`src/rtl/product_acc_pkg.sv`:
```
// Shared types and helpers for the product accumulation stage.
package product_acc_pkg;

    // Window state: S_IDLE holds no partial window, S_ACCUM holds one.
    typedef enum logic [0:0] {
        S_IDLE  = 1'b0,
        S_ACCUM = 1'b1
    } state_t;

    // Default accumulator width for a WIDTH-bit multiplier: product width plus 4 guard bits.
    function automatic int acc_width_default(input int width);
        return 2 * width + 4;
    endfunction

endpackage

```
`src/rtl/simple_adder.sv`:
```
// Plain unsigned WIDTH-bit adder with carry in and carry out.
module simple_adder #(
    parameter int WIDTH = 8
) (
    input  logic [WIDTH-1:0] a,
    input  logic [WIDTH-1:0] b,
    input  logic             cin,
    output logic [WIDTH-1:0] sum,
    output logic             cout
);

    // One extra bit on each operand so the top bit of the result is the carry-out.
    assign {cout, sum} = {1'b0, a} + {1'b0, b} + (WIDTH + 1)'(cin);

endmodule

```
`src/rtl/product_accumulator.sv`:
```
// Streaming window accumulator for unsigned multiplier products.
// A window closes on in_last or after MAX_BEATS beats; its sum, beat count
// and sticky carry-out flag are presented on a registered valid/ready output.
module product_accumulator
    import product_acc_pkg::*;
#(
    parameter int WIDTH     = 8,
    parameter int ACC_WIDTH = acc_width_default(WIDTH),
    parameter int MAX_BEATS = 16,
    parameter int CNT_WIDTH = $clog2(MAX_BEATS + 1)
) (
    input  logic                 clk,
    input  logic                 rst_n,
    input  logic                 clear,
    input  logic                 in_valid,
    output logic                 in_ready,
    input  logic [2*WIDTH-1:0]   product,
    input  logic                 in_last,
    output logic                 out_valid,
    input  logic                 out_ready,
    output logic [ACC_WIDTH-1:0] acc_out,
    output logic [CNT_WIDTH-1:0] out_count,
    output logic                 overflow
);

    // Partial window state
    logic [ACC_WIDTH-1:0] r_acc;
    logic [CNT_WIDTH-1:0] r_cnt;
    logic                 r_ovf;
    state_t               r_state;

    // Output result register
    logic                 r_out_valid;
    logic [ACC_WIDTH-1:0] r_acc_out;
    logic [CNT_WIDTH-1:0] r_out_count;
    logic                 r_overflow;

    logic                 w_accept;
    logic                 w_close;
    logic [CNT_WIDTH-1:0] w_cnt_next;
    logic [ACC_WIDTH-1:0] w_acc_base;
    logic [ACC_WIDTH-1:0] w_product_ext;
    logic [ACC_WIDTH-1:0] w_sum;
    logic                 w_carry;

    // Upstream may push whenever the output slot is empty or being drained this cycle.
    assign in_ready = !r_out_valid || out_ready;
    assign w_accept = in_valid && in_ready;

    assign w_cnt_next = r_cnt + CNT_WIDTH'(1);

    // A beat swallowed by clear never closes a window.
    assign w_close = w_accept && !clear &&
                     (in_last || (w_cnt_next == CNT_WIDTH'(MAX_BEATS)));

    // In S_IDLE the accumulator is zero by construction; starting from zero
    // explicitly keeps the first beat of a window independent of stale state.
    assign w_acc_base    = (r_state == S_ACCUM) ? r_acc : {ACC_WIDTH{1'b0}};
    assign w_product_ext = ACC_WIDTH'(product);

    simple_adder #(
        .WIDTH (ACC_WIDTH)
    ) u_adder (
        .a    (w_acc_base),
        .b    (w_product_ext),
        .cin  (1'b0),
        .sum  (w_sum),
        .cout (w_carry)
    );

    // Window accumulator FSM: clear wins, a closing beat restarts, other beats accumulate.
    always_ff @(posedge clk or negedge rst_n) begin
        if (!rst_n) begin
            r_acc   <= {ACC_WIDTH{1'b0}};
            r_cnt   <= {CNT_WIDTH{1'b0}};
            r_ovf   <= 1'b0;
            r_state <= S_IDLE;
        end else if (clear) begin
            r_acc   <= {ACC_WIDTH{1'b0}};
            r_cnt   <= {CNT_WIDTH{1'b0}};
            r_ovf   <= 1'b0;
            r_state <= S_IDLE;
        end else if (w_accept) begin
            case (w_close)
                1'b1: begin
                    r_acc   <= {ACC_WIDTH{1'b0}};
                    r_cnt   <= {CNT_WIDTH{1'b0}};
                    r_ovf   <= 1'b0;
                    r_state <= S_IDLE;
                end
                default: begin
                    r_acc   <= w_sum;
                    r_cnt   <= w_cnt_next;
                    r_ovf   <= r_ovf | w_carry;
                    r_state <= S_ACCUM;
                end
            endcase
        end
    end

    // Result register: load on window close (even while draining), else drop valid on handshake.
    always_ff @(posedge clk or negedge rst_n) begin
        if (!rst_n) begin
            r_out_valid <= 1'b0;
            r_acc_out   <= {ACC_WIDTH{1'b0}};
            r_out_count <= {CNT_WIDTH{1'b0}};
            r_overflow  <= 1'b0;
        end else if (w_close) begin
            r_out_valid <= 1'b1;
            r_acc_out   <= w_sum;
            r_out_count <= w_cnt_next;
            r_overflow  <= r_ovf | w_carry;
        end else if (r_out_valid && out_ready) begin
            r_out_valid <= 1'b0;
        end
    end

    assign out_valid = r_out_valid;
    assign acc_out   = r_acc_out;
    assign out_count = r_out_count;
    assign overflow  = r_overflow;

endmodule

```
`config.mk`:
```
export PLATFORM = ihp-sg13g2
export DESIGN_NAME = product_accumulator
export DESIGN_NICKNAME = d
export VERILOG_FILES = /design/src/rtl/product_acc_pkg.sv /design/src/rtl/simple_adder.sv /design/src/rtl/product_accumulator.sv
export SDC_FILE = /design/constraint.sdc
export NUM_CORES = 1
export LEC_CHECK = 0
export BUFFER_PORTS_ARGS = -buffer_cell sg13g2_buf_4
export CAP_MARGIN = 10
export CORE_AREA = 22 22 176 179
export DETAILED_ROUTE_END_ITERATION = 8
export DIE_AREA = 0 0 198 201
export PLACE_DENSITY = 0.53
export SYNTH_ARGS = -nofsm -noshare
export SYNTH_HDL_FRONTEND = slang
export SYNTH_SLANG_ARGS = --single-unit
```
`constraint.sdc`:
```
create_clock -name clk -period 2.19 [get_ports clk]
set_input_delay 0.438 -clock clk [delete_from_list [all_inputs] [get_ports clk]]
set_output_delay 0.438 -clock clk [all_outputs]
set_load 0.01 [all_outputs]
```
==> results of run 1 <==
[registers in the layout, summed over array words and instances (netlist names)]
name       count
out_count      5
r_state        1
out_valid      1
acc_out       20
r_cnt          5
overflow       1
r_ovf          1
r_acc         20
[kinds of logic after synthesis]
family	count (synthesis)	synth area share (%)
flops	54	36.8
compound gates	143	20.0
buf+inv	68	7.45
mux	3	0.758
simple gates	230	27.7
xor+xnor	36	7.27
[layer usage]
metal | share of wire [%] | track usage, %
Metal2 | 55 | 13.5
Metal3 | 44 | 7.96
Metal5 | 0.0066 | 0
Metal4 | 1.6 | 0
[critical path: cells and delay by family, from the launching register on]
kind	cells	cell delay (ns)
compound gates	4	0.60
buf+inv	3	0.51
flops	1	0.21
simple gates	5	0.48
[final timing paths]
| check | startpoint | end | slack [ns] | depth (start not counted) |
|---|---|---|---|---|
| worst min register to register | r_acc[19]$_DFFE_PN0P_ | r_acc[19]$_DFFE_PN0P_ | 0.28 | 2 |
| max in group asynchronous | rst_n | acc_out[4]$_DFFE_PN0P_ | 1.20 | 3 |
| min in group asynchronous | rst_n | r_acc[13]$_DFFE_PN0P_ | 0.65 | 2 |
| worst max-delay path | r_state$_DFFE_PN0P_ | r_acc[15]$_DFFE_PN0P_ | 0.27 | 12 |
| worst min-delay path | r_acc[19]$_DFFE_PN0P_ | r_acc[19]$_DFFE_PN0P_ | 0.28 | 2 |
| worst max register to register | r_state$_DFFE_PN0P_ | r_acc[15]$_DFFE_PN0P_ | 0.27 | 12 |
[final cells by class]
| class | instances | area (um^2) |
|---|---|---|
| repair buffers | 106 | 1130 |
| fillers | 1608 | 15700 |
| flip-flops and latches | 54 | 2650 |
| multi-input cells | 412 | 4000 |
| inverters | 20 | 109 |
| clock buffers | 9 | 212 |
| clock inverters | 2 | 10.9 |
[report_power, final]
part / internal, W / switching, W / total, W
registers: 0.00144 / 0.0000387 / 0.00148
clock network: 0.000305 / 0.000238 / 0.000544
logic: 0.000165 / 0.000188 / 0.000353
total: 0.00191 / 0.000464 / 0.00238
[cell usage in the layout (no fill, tap or decap)]
| cell type | Yosys | final |
|---|---|---|
| nand2_1 | 83 | 83 |
| o21ai_1 | 70 | 70 |
| dfrbpq_1 | 54 | 54 |
| buf_1 | 25 | 54 |
| buf_4 | 4 | 49 |
| nor2_1 | 40 | 40 |
| a21oi_1 | 34 | 34 |
| nand3_1 | 24 | 24 |
| inv_1 | 20 | 22 |
| xnor2_1 | 21 | 21 |
| xor2_1 | 15 | 15 |
| a21o_1 | 14 | 14 |
| and2_1 | 14 | 14 |
| a22oi_1 | 13 | 13 |
| nand2b_1 | 11 | 11 |
| a221oi_1 | 11 | 11 |
| nor2b_1 | 9 | 9 |
| buf_8 | 1 | 9 |
| nand4_1 | 8 | 8 |
| or2_1 | 8 | 8 |
| nor3_1 | 7 | 7 |
| nand3b_1 | 7 | 7 |
| and3_1 | 5 | 5 |
| nor4_1 | 4 | 4 |
| and4_1 | 3 | 3 |
| or3_1 | 3 | 3 |
| mux2_1 | 3 | 3 |
| buf_2 | 18 | 3 |
| nor4_2 | 2 | 2 |
| or4_1 | 1 | 1 |
| nor2b_2 | 1 | 1 |
| a21o_2 | 1 | 1 |
[stage by stage]
stage / instances / instance area (um^2)
2_1_floorplan: 534 / 7190
3_3_place_gp: 592 / 7890
6_report: 603 / 8110
4_1_cts: 603 / 8110
5_1_grt: 603 / 8110
3_5_place_dp: 592 / 7890
==> results.tsv, run 1 <==
stage	metric	value	unit
global_routing	grt ovf	0	
critical_path	Crit Path Category	flop to flop	
clock_tree	CTS resizes	0	
global_routing	total track usage	5.18	%
die	n_taps	0	
critical_path	most used cell, CP	buf_1	
timing	hold slack	0.282	ns
power_and_ir_drop	leakage	1010	nW
synthesis	Mapped Cells	534	
route	Metal3 WL	6590	um
critical_path	arrival time of the worst setup path	1.98	ns
critical_path	CP cell instances	buf_1 -> buf_1 -> nand2_1 -> o21ai_1 -> and2_1 -> a21o_1 -> a221oi_1 -> buf_1 -> a221oi_1 -> nor4_1 -> nand3_1 -> nand4_1	
timing	f_max	520	MHz
timing	setup_tns	0	ns
place	GPL Wtd Cong	0.476	
synthesis	area of the mapped netlist	0.00719	mm^2
timing	Final min period	1.92	ns
route	wire length on Metal4	234	um
clock_tree	post-CTS setup buffers	0	
route	post-route ant nets	0	
timing	max_slew headroom	83.4	%
synthesis	Synthesis Warnings	1	
clock_tree	hold_buf cts	0	
final_layout	area delta synth->final	12.9	%
route	DR vias/cell	6.27	
synthesis	Post-Syn Nets	556	
synthesis	area share of the largest cell type after synthesis	36.8	%
clock_tree	clk sinks	54	
min_path	Hold Path Class	flop to flop	
timing	setup ws final	0.266	ns
flow_run	max_cap viols	0	
timing	Worst Clk Skew	0.00359	ns
clock_tree	CTS tree	built	
critical_path	critical path's slowest cell	o21ai_1	
critical_path	Worst Path Required	2.24	ns
power_and_ir_drop	overall power	0.00238	W
timing	fin crit share	87.9	%
die	Die Wd	198	um
global_routing	antenna violations before repair	0	
synthesis	Synth Area per Inst	13.5	um^2
timing	worst-margin pin slew	0.415	ns
critical_path	crit path max fanout	8	
die	Core ar.	0.0238	mm^2
global_routing	first-pass GRT wire length	23900	um
status	status	completed	
route	Routed WL	15100	um
synthesis	flop and latch count out of synthesis	54	
synthesis	count leader, synth	nand2_1	
die	die area	0.0398	mm^2
final_layout	ANT cells	0	
route	total number of vias	3781	
route	routed len/inst	25.0	um
critical_path	crit end category	flop	
die	I/O pins	50	
power_and_ir_drop	VDD IR max	4.46	mV
synthesis	commonest cells in the netlist	83 x nand2_1, 70 x o21ai_1, 54 x dfrbpq_1, 40 x nor2_1, 34 x a21oi_1	
timing	RSZ-0062 raised after global routing	false	
critical_path	Max stage delay on crit path	0.24	ns
clock_tree	Worst-Skew Late Latency	0.18	ns
critical_path	CP Launch Type	flop	
global_routing	largest net degree at the start of global routing	9	
final_layout	share of post-route cells with drive strength above 1	10.8	%
timing	Setup Viol. Count Final	0	
route	Metal2 WL	8270	um
clock_tree	Clock Path Buffers	2	
final_layout	nets@finish	625	
route	# DRC	0	
synthesis	cell taking the most area after synthesis	dfrbpq_1	
synthesis	top post-synthesis cells by area	dfrbpq_1 37%, o21ai_1 8.8%, nand2_1 8.4%	
timing	final slew viol count	0	
clock_tree	htree depth	3	
place	post-DP HPWL	12200	um
timing	max-fanout violation count	0	
synthesis	sequential-to-total area share from yosys stat	36.8	%
die	Chip Height	201	um
clock_tree	clock tree root driver cell	buf_8	
synthesis	synth unique cells	32	
global_routing	vias in the first global route	3763	
die	Row Count	41	
power_and_ir_drop	PwrDens	293	mW/mm^2
final_layout	fin util	34.1	%
route	Pre-antenna DRT Iters	4	
timing	final hold violations	0	
place	Port Buffer Count	49	
clock_tree	Clock transition at path regs	0.03	ns
place	Place WS	0.0753	ns
die	Starting Density	30.2	%
clock_tree	CTS Buf Count	9	
route	Iter 0 DRT Violations	157	
synthesis	Top FF cell, synth	dfrbpq_1	
(Power assumes the default switching activity.)
==> run 2: changes to the inputs <==
--- a/config.mk
+++ b/config.mk
@@ -5,12 +5,15 @@
 export SDC_FILE = /design/constraint.sdc
 export NUM_CORES = 1
 export LEC_CHECK = 0
+export ABC_AREA = 1
 export BUFFER_PORTS_ARGS = -buffer_cell sg13g2_buf_4
 export CAP_MARGIN = 10
-export CORE_AREA = 22 22 176 179
+export CELL_PAD_IN_SITES_DETAIL_PLACEMENT = 2
+export CELL_PAD_IN_SITES_GLOBAL_PLACEMENT = 2
+export CORE_AREA = 22 22 154 157
 export DETAILED_ROUTE_END_ITERATION = 8
-export DIE_AREA = 0 0 198 201
-export PLACE_DENSITY = 0.53
+export DIE_AREA = 0 0 176 179
+export PLACE_DENSITY = 0.76
 export SYNTH_ARGS = -nofsm -noshare
 export SYNTH_HDL_FRONTEND = slang
 export SYNTH_SLANG_ARGS = --single-unit
==> results.tsv, run 2 <==
stage	metric	value	unit	change
critical_path	Crit Path Category	flop to flop		
critical_path	CP cell instances	buf_2 -> nand3_1 -> nor2b_2 -> nand2_2 -> nand3_1 -> nand3_1 -> nand3_1 -> nand3_1 -> nand2_2 -> nand2_2 -> nand2_2 -> nand2_2 -> nand2_2 -> nand2_2 -> nand2_2 -> nand3_1 -> buf_1 -> nand3_1 -> nand2_1		
clock_tree	Worst-Skew Late Latency	0.24	ns	+0.06 ns
clock_tree	Clock transition at path regs	0.05	ns	+0.02 ns
global_routing	Metal3 Usage GRT	7.73	%	-0.22 points
die	Core ar.	0.0174	mm^2	-27%
power_and_ir_drop	overall power	0.00232	W	-2.3%
synthesis	count leader, synth	nand2_1		
critical_path	crit path max fanout	8		unchanged
global_routing	total track usage	5.19	%	about the same
clock_tree	clk sinks	54		unchanged
global_routing	GRT Metal4 Usage	0	%	unchanged
timing	f_max	513	MHz	-1.2%
timing	final slew viol count	0		unchanged
synthesis	cell taking the most area after synthesis	dfrbpq_1		
route	# DRC	0		unchanged
route	total number of vias	2456		-35%
synthesis	area of the mapped netlist	0.00530	mm^2	-26%
critical_path	Buffers & Inverters on Critical Path	2		-1
place	Port Buffer Count	49		unchanged
synthesis	top post-synthesis cells by area	dfrbpq_1 50%, nand2_1 8.4%, o21ai_1 6.2%		
die	Die Wd	176	um	-11%
timing	fin crit share	88.9	%	+1.1 points
global_routing	antenna violations before repair	0		unchanged
synthesis	sequential-to-total area share from yosys stat	49.9	%	+13 points
clock_tree	CTS Buf Count	9		unchanged
global_routing	vias in the first global route	2782		-26%
timing	max-fanout violation count	0		unchanged
final_layout	final cell count without fillers	430		-29%
synthesis	synth unique cells	23		-28%
final_layout	share of post-route cells with drive strength above 1	18.1	%	+7.4 points
timing	Setup Viol. Count Final	0		unchanged
synthesis	Post-Syn Nets	376		-32%
final_layout	area delta synth->final	18.3	%	
timing	setup_tns	0	ns	unchanged
clock_tree	htree depth	3		unchanged
critical_path	CP top delay family	simple AND/OR/NAND/NOR gates		
die	Starting Density	30.4	%	+0.27 points
timing	Worst Clk Skew	0.00371	ns	+0.000127 ns
global_routing	GRT busiest layer	Metal2		
synthesis	area share of the largest cell type after synthesis	49.9	%	+13 points
synthesis	flop and latch count out of synthesis	54		unchanged
final_layout	most frequent cells in the layout	61 x nand2_1, 58 x buf_4, 54 x dfrbpq_1		
place	Post-Place Cells	418		-29%
global_routing	grt ovf	0		unchanged
critical_path	most used cell, CP	nand2_2		
timing	final hold violations	0		unchanged
route	post-route ant nets	0		unchanged
critical_path	crit end category	flop		
timing	Final min period	1.95	ns	+0.0234 ns
timing	worst-margin pin slew	0.237	ns	-0.178 ns
die	n_taps	0		unchanged
die	I/O pins	50		unchanged
clock_tree	CTS tree	built		
global_routing	routing usage on Metal2	13.8	%	+0.32 points
critical_path	Max stage delay on crit path	0.24	ns	about the same
route	Pre-antenna DRT Iters	4		unchanged
die	Row Count	35		-15%
route	Routed WL	11500	um	-24%
final_layout	ANT cells	0		unchanged
place	GPL Wtd Cong	0.501		+5.3%
route	Iter 0 DRT Violations	69		-56%
die	die area	0.0315	mm^2	-21%
power_and_ir_drop	leakage	716	nW	-29%
place	Area after DPL	0.00611	mm^2	-23%
synthesis	Synthesis Warnings	1		unchanged
critical_path	CP Launch Type	flop		
timing	RSZ-0062 raised after global routing	false		
power_and_ir_drop	VDD IR max	2.64	mV	-41%
final_layout	most common library cell in the layout ignoring fill and taps	nand2_1		
clock_tree	clock tree root driver cell	buf_4		
final_layout	final instance area	0.00627	mm^2	-23%
min_path	Hold Path Class	flop to flop		
synthesis	Mapped Cells	354		-34%
route	routed len/inst	26.7	um	+6.6%
final_layout	nets@finish	452		-28%
global_routing	first-pass GRT wire length	18300	um	-23%
critical_path	arrival time of the worst setup path	2.07	ns	+0.09 ns
global_routing	largest net degree at the start of global routing	9		unchanged
critical_path	critical path's slowest cell	dfrbpq_1		
flow_run	max_cap viols	0		unchanged
synthesis	Top FF cell, synth	dfrbpq_1		
synthesis	commonest cells in the netlist	61 x nand2_1, 54 x dfrbpq_1, 47 x inv_1, 36 x o21ai_1, 29 x a21oi_1		
synthesis	Synth Area per Inst	15.0	um^2	+11%
clock_tree	Clock Path Buffers	2		unchanged
route	DR vias/cell	5.71		-8.9%
place	post-DP HPWL	9320	um	-23%
timing	max_slew headroom	90.6	%	+7.1 points
power_and_ir_drop	PwrDens	370	mW/mm^2	+26%
final_layout	fin util	36.0	%	+1.9 points
status	status	completed		
critical_path	Worst Path Required	2.32	ns	+0.08 ns
die	Chip Height	179	um	-11%
[run 2: cell types whose count changed after synthesis, moves of 10 or more]
cell      change
a221oi_1     -10
nand2_1      -22
nor2_1       -14
a22oi_1      -13
buf_1        -17
inv_1        +27
and2_1       -13
nand2_2      +12
buf_2        -17
o21ai_1      -34
a21o_1       -14
[run 2: cell type report]
cell class                 instances  area [um^2]
inverter                          48          265
timing repair buffer              76          929
clock buffer                       9          131
sequential                        54         2650
clock inverter                     2         10.9
multi-input combinational        241         2290
fill                            1207        11100
[run 2: layer usage]
layer   up-vias  wire, um
Metal5        -         0
Metal4        0        44
Metal1     1328         -
Metal3        8      4790
Metal2     1120      6640
[run 2: cells by family (layout without fill, tap and decap cells)]
logic type / after synthesis / count (layout) / share of synthesized area [%]
AOI/OAI and AO/OA: 66 / 66 / 11.4
xor gates and xnor gates: 19 / 19 / 5.21
buffers and inverters: 59 / 135 / 6.95
DFF: 54 / 54 / 49.9
muxes: 12 / 12 / 4.11
and+or+nand+nor: 144 / 144 / 22.4
[run 2: what timing repair did]
item | in CTS | in global routing
setup buffers | 0 | 1
hold buffers | 0 | 0
gates resized for setup | 0 | 4
setup endpoints to repair | 0 | 12
[run 2: per-stage QoR]
step / worst slack [ns] / hold slack [ns]
2_1_floorplan: 0.386 / 0.268
3_3_place_gp: 0.113 / 0.280
3_5_place_dp: 0.0293 / 0.286
4_1_cts: 0.113 / 0.304
5_1_grt: 0.0204 / 0.317
6_report: 0.242 / 0.298
[run 2: worst paths after layout]
path / from / to / slack (ns) / cells past startpoint
setup / recovery: r_state$_DFFE_PN0P_ / r_acc[19]$_DFFE_PN0P_ / 0.24 / 19
max in group asynchronous: rst_n / r_acc[10]$_DFFE_PN0P_ / 1.22 / 3
hold reg to reg: r_acc[8]$_DFFE_PN0P_ / r_acc[8]$_DFFE_PN0P_ / 0.30 / 2
setup reg to reg: r_state$_DFFE_PN0P_ / r_acc[19]$_DFFE_PN0P_ / 0.24 / 19
hold / removal: r_acc[8]$_DFFE_PN0P_ / r_acc[8]$_DFFE_PN0P_ / 0.30 / 2
min in group asynchronous: rst_n / out_count[4]$_DFFE_PN0P_ / 0.42 / 1
[run 2: report_power, final]
| group | switching [W] | internal (W) | total, W |
|---|---|---|---|
| Sequential | 0.0000491 | 0.00149 | 0.00154 |
| Combinational | 0.000200 | 0.000200 | 0.000400 |
| Clock | 0.000221 | 0.000155 | 0.000376 |
| Total | 0.000470 | 0.00185 | 0.00232 |
[run 2: worst min-delay path: cells and delay by family (launching register included)]
family / cells / cell delay [ns]
AND/OR/NAND/NOR: 1 / 0.04
flip-flops: 1 / 0.19
AO/OA/AOI/OAI: 1 / 0.04
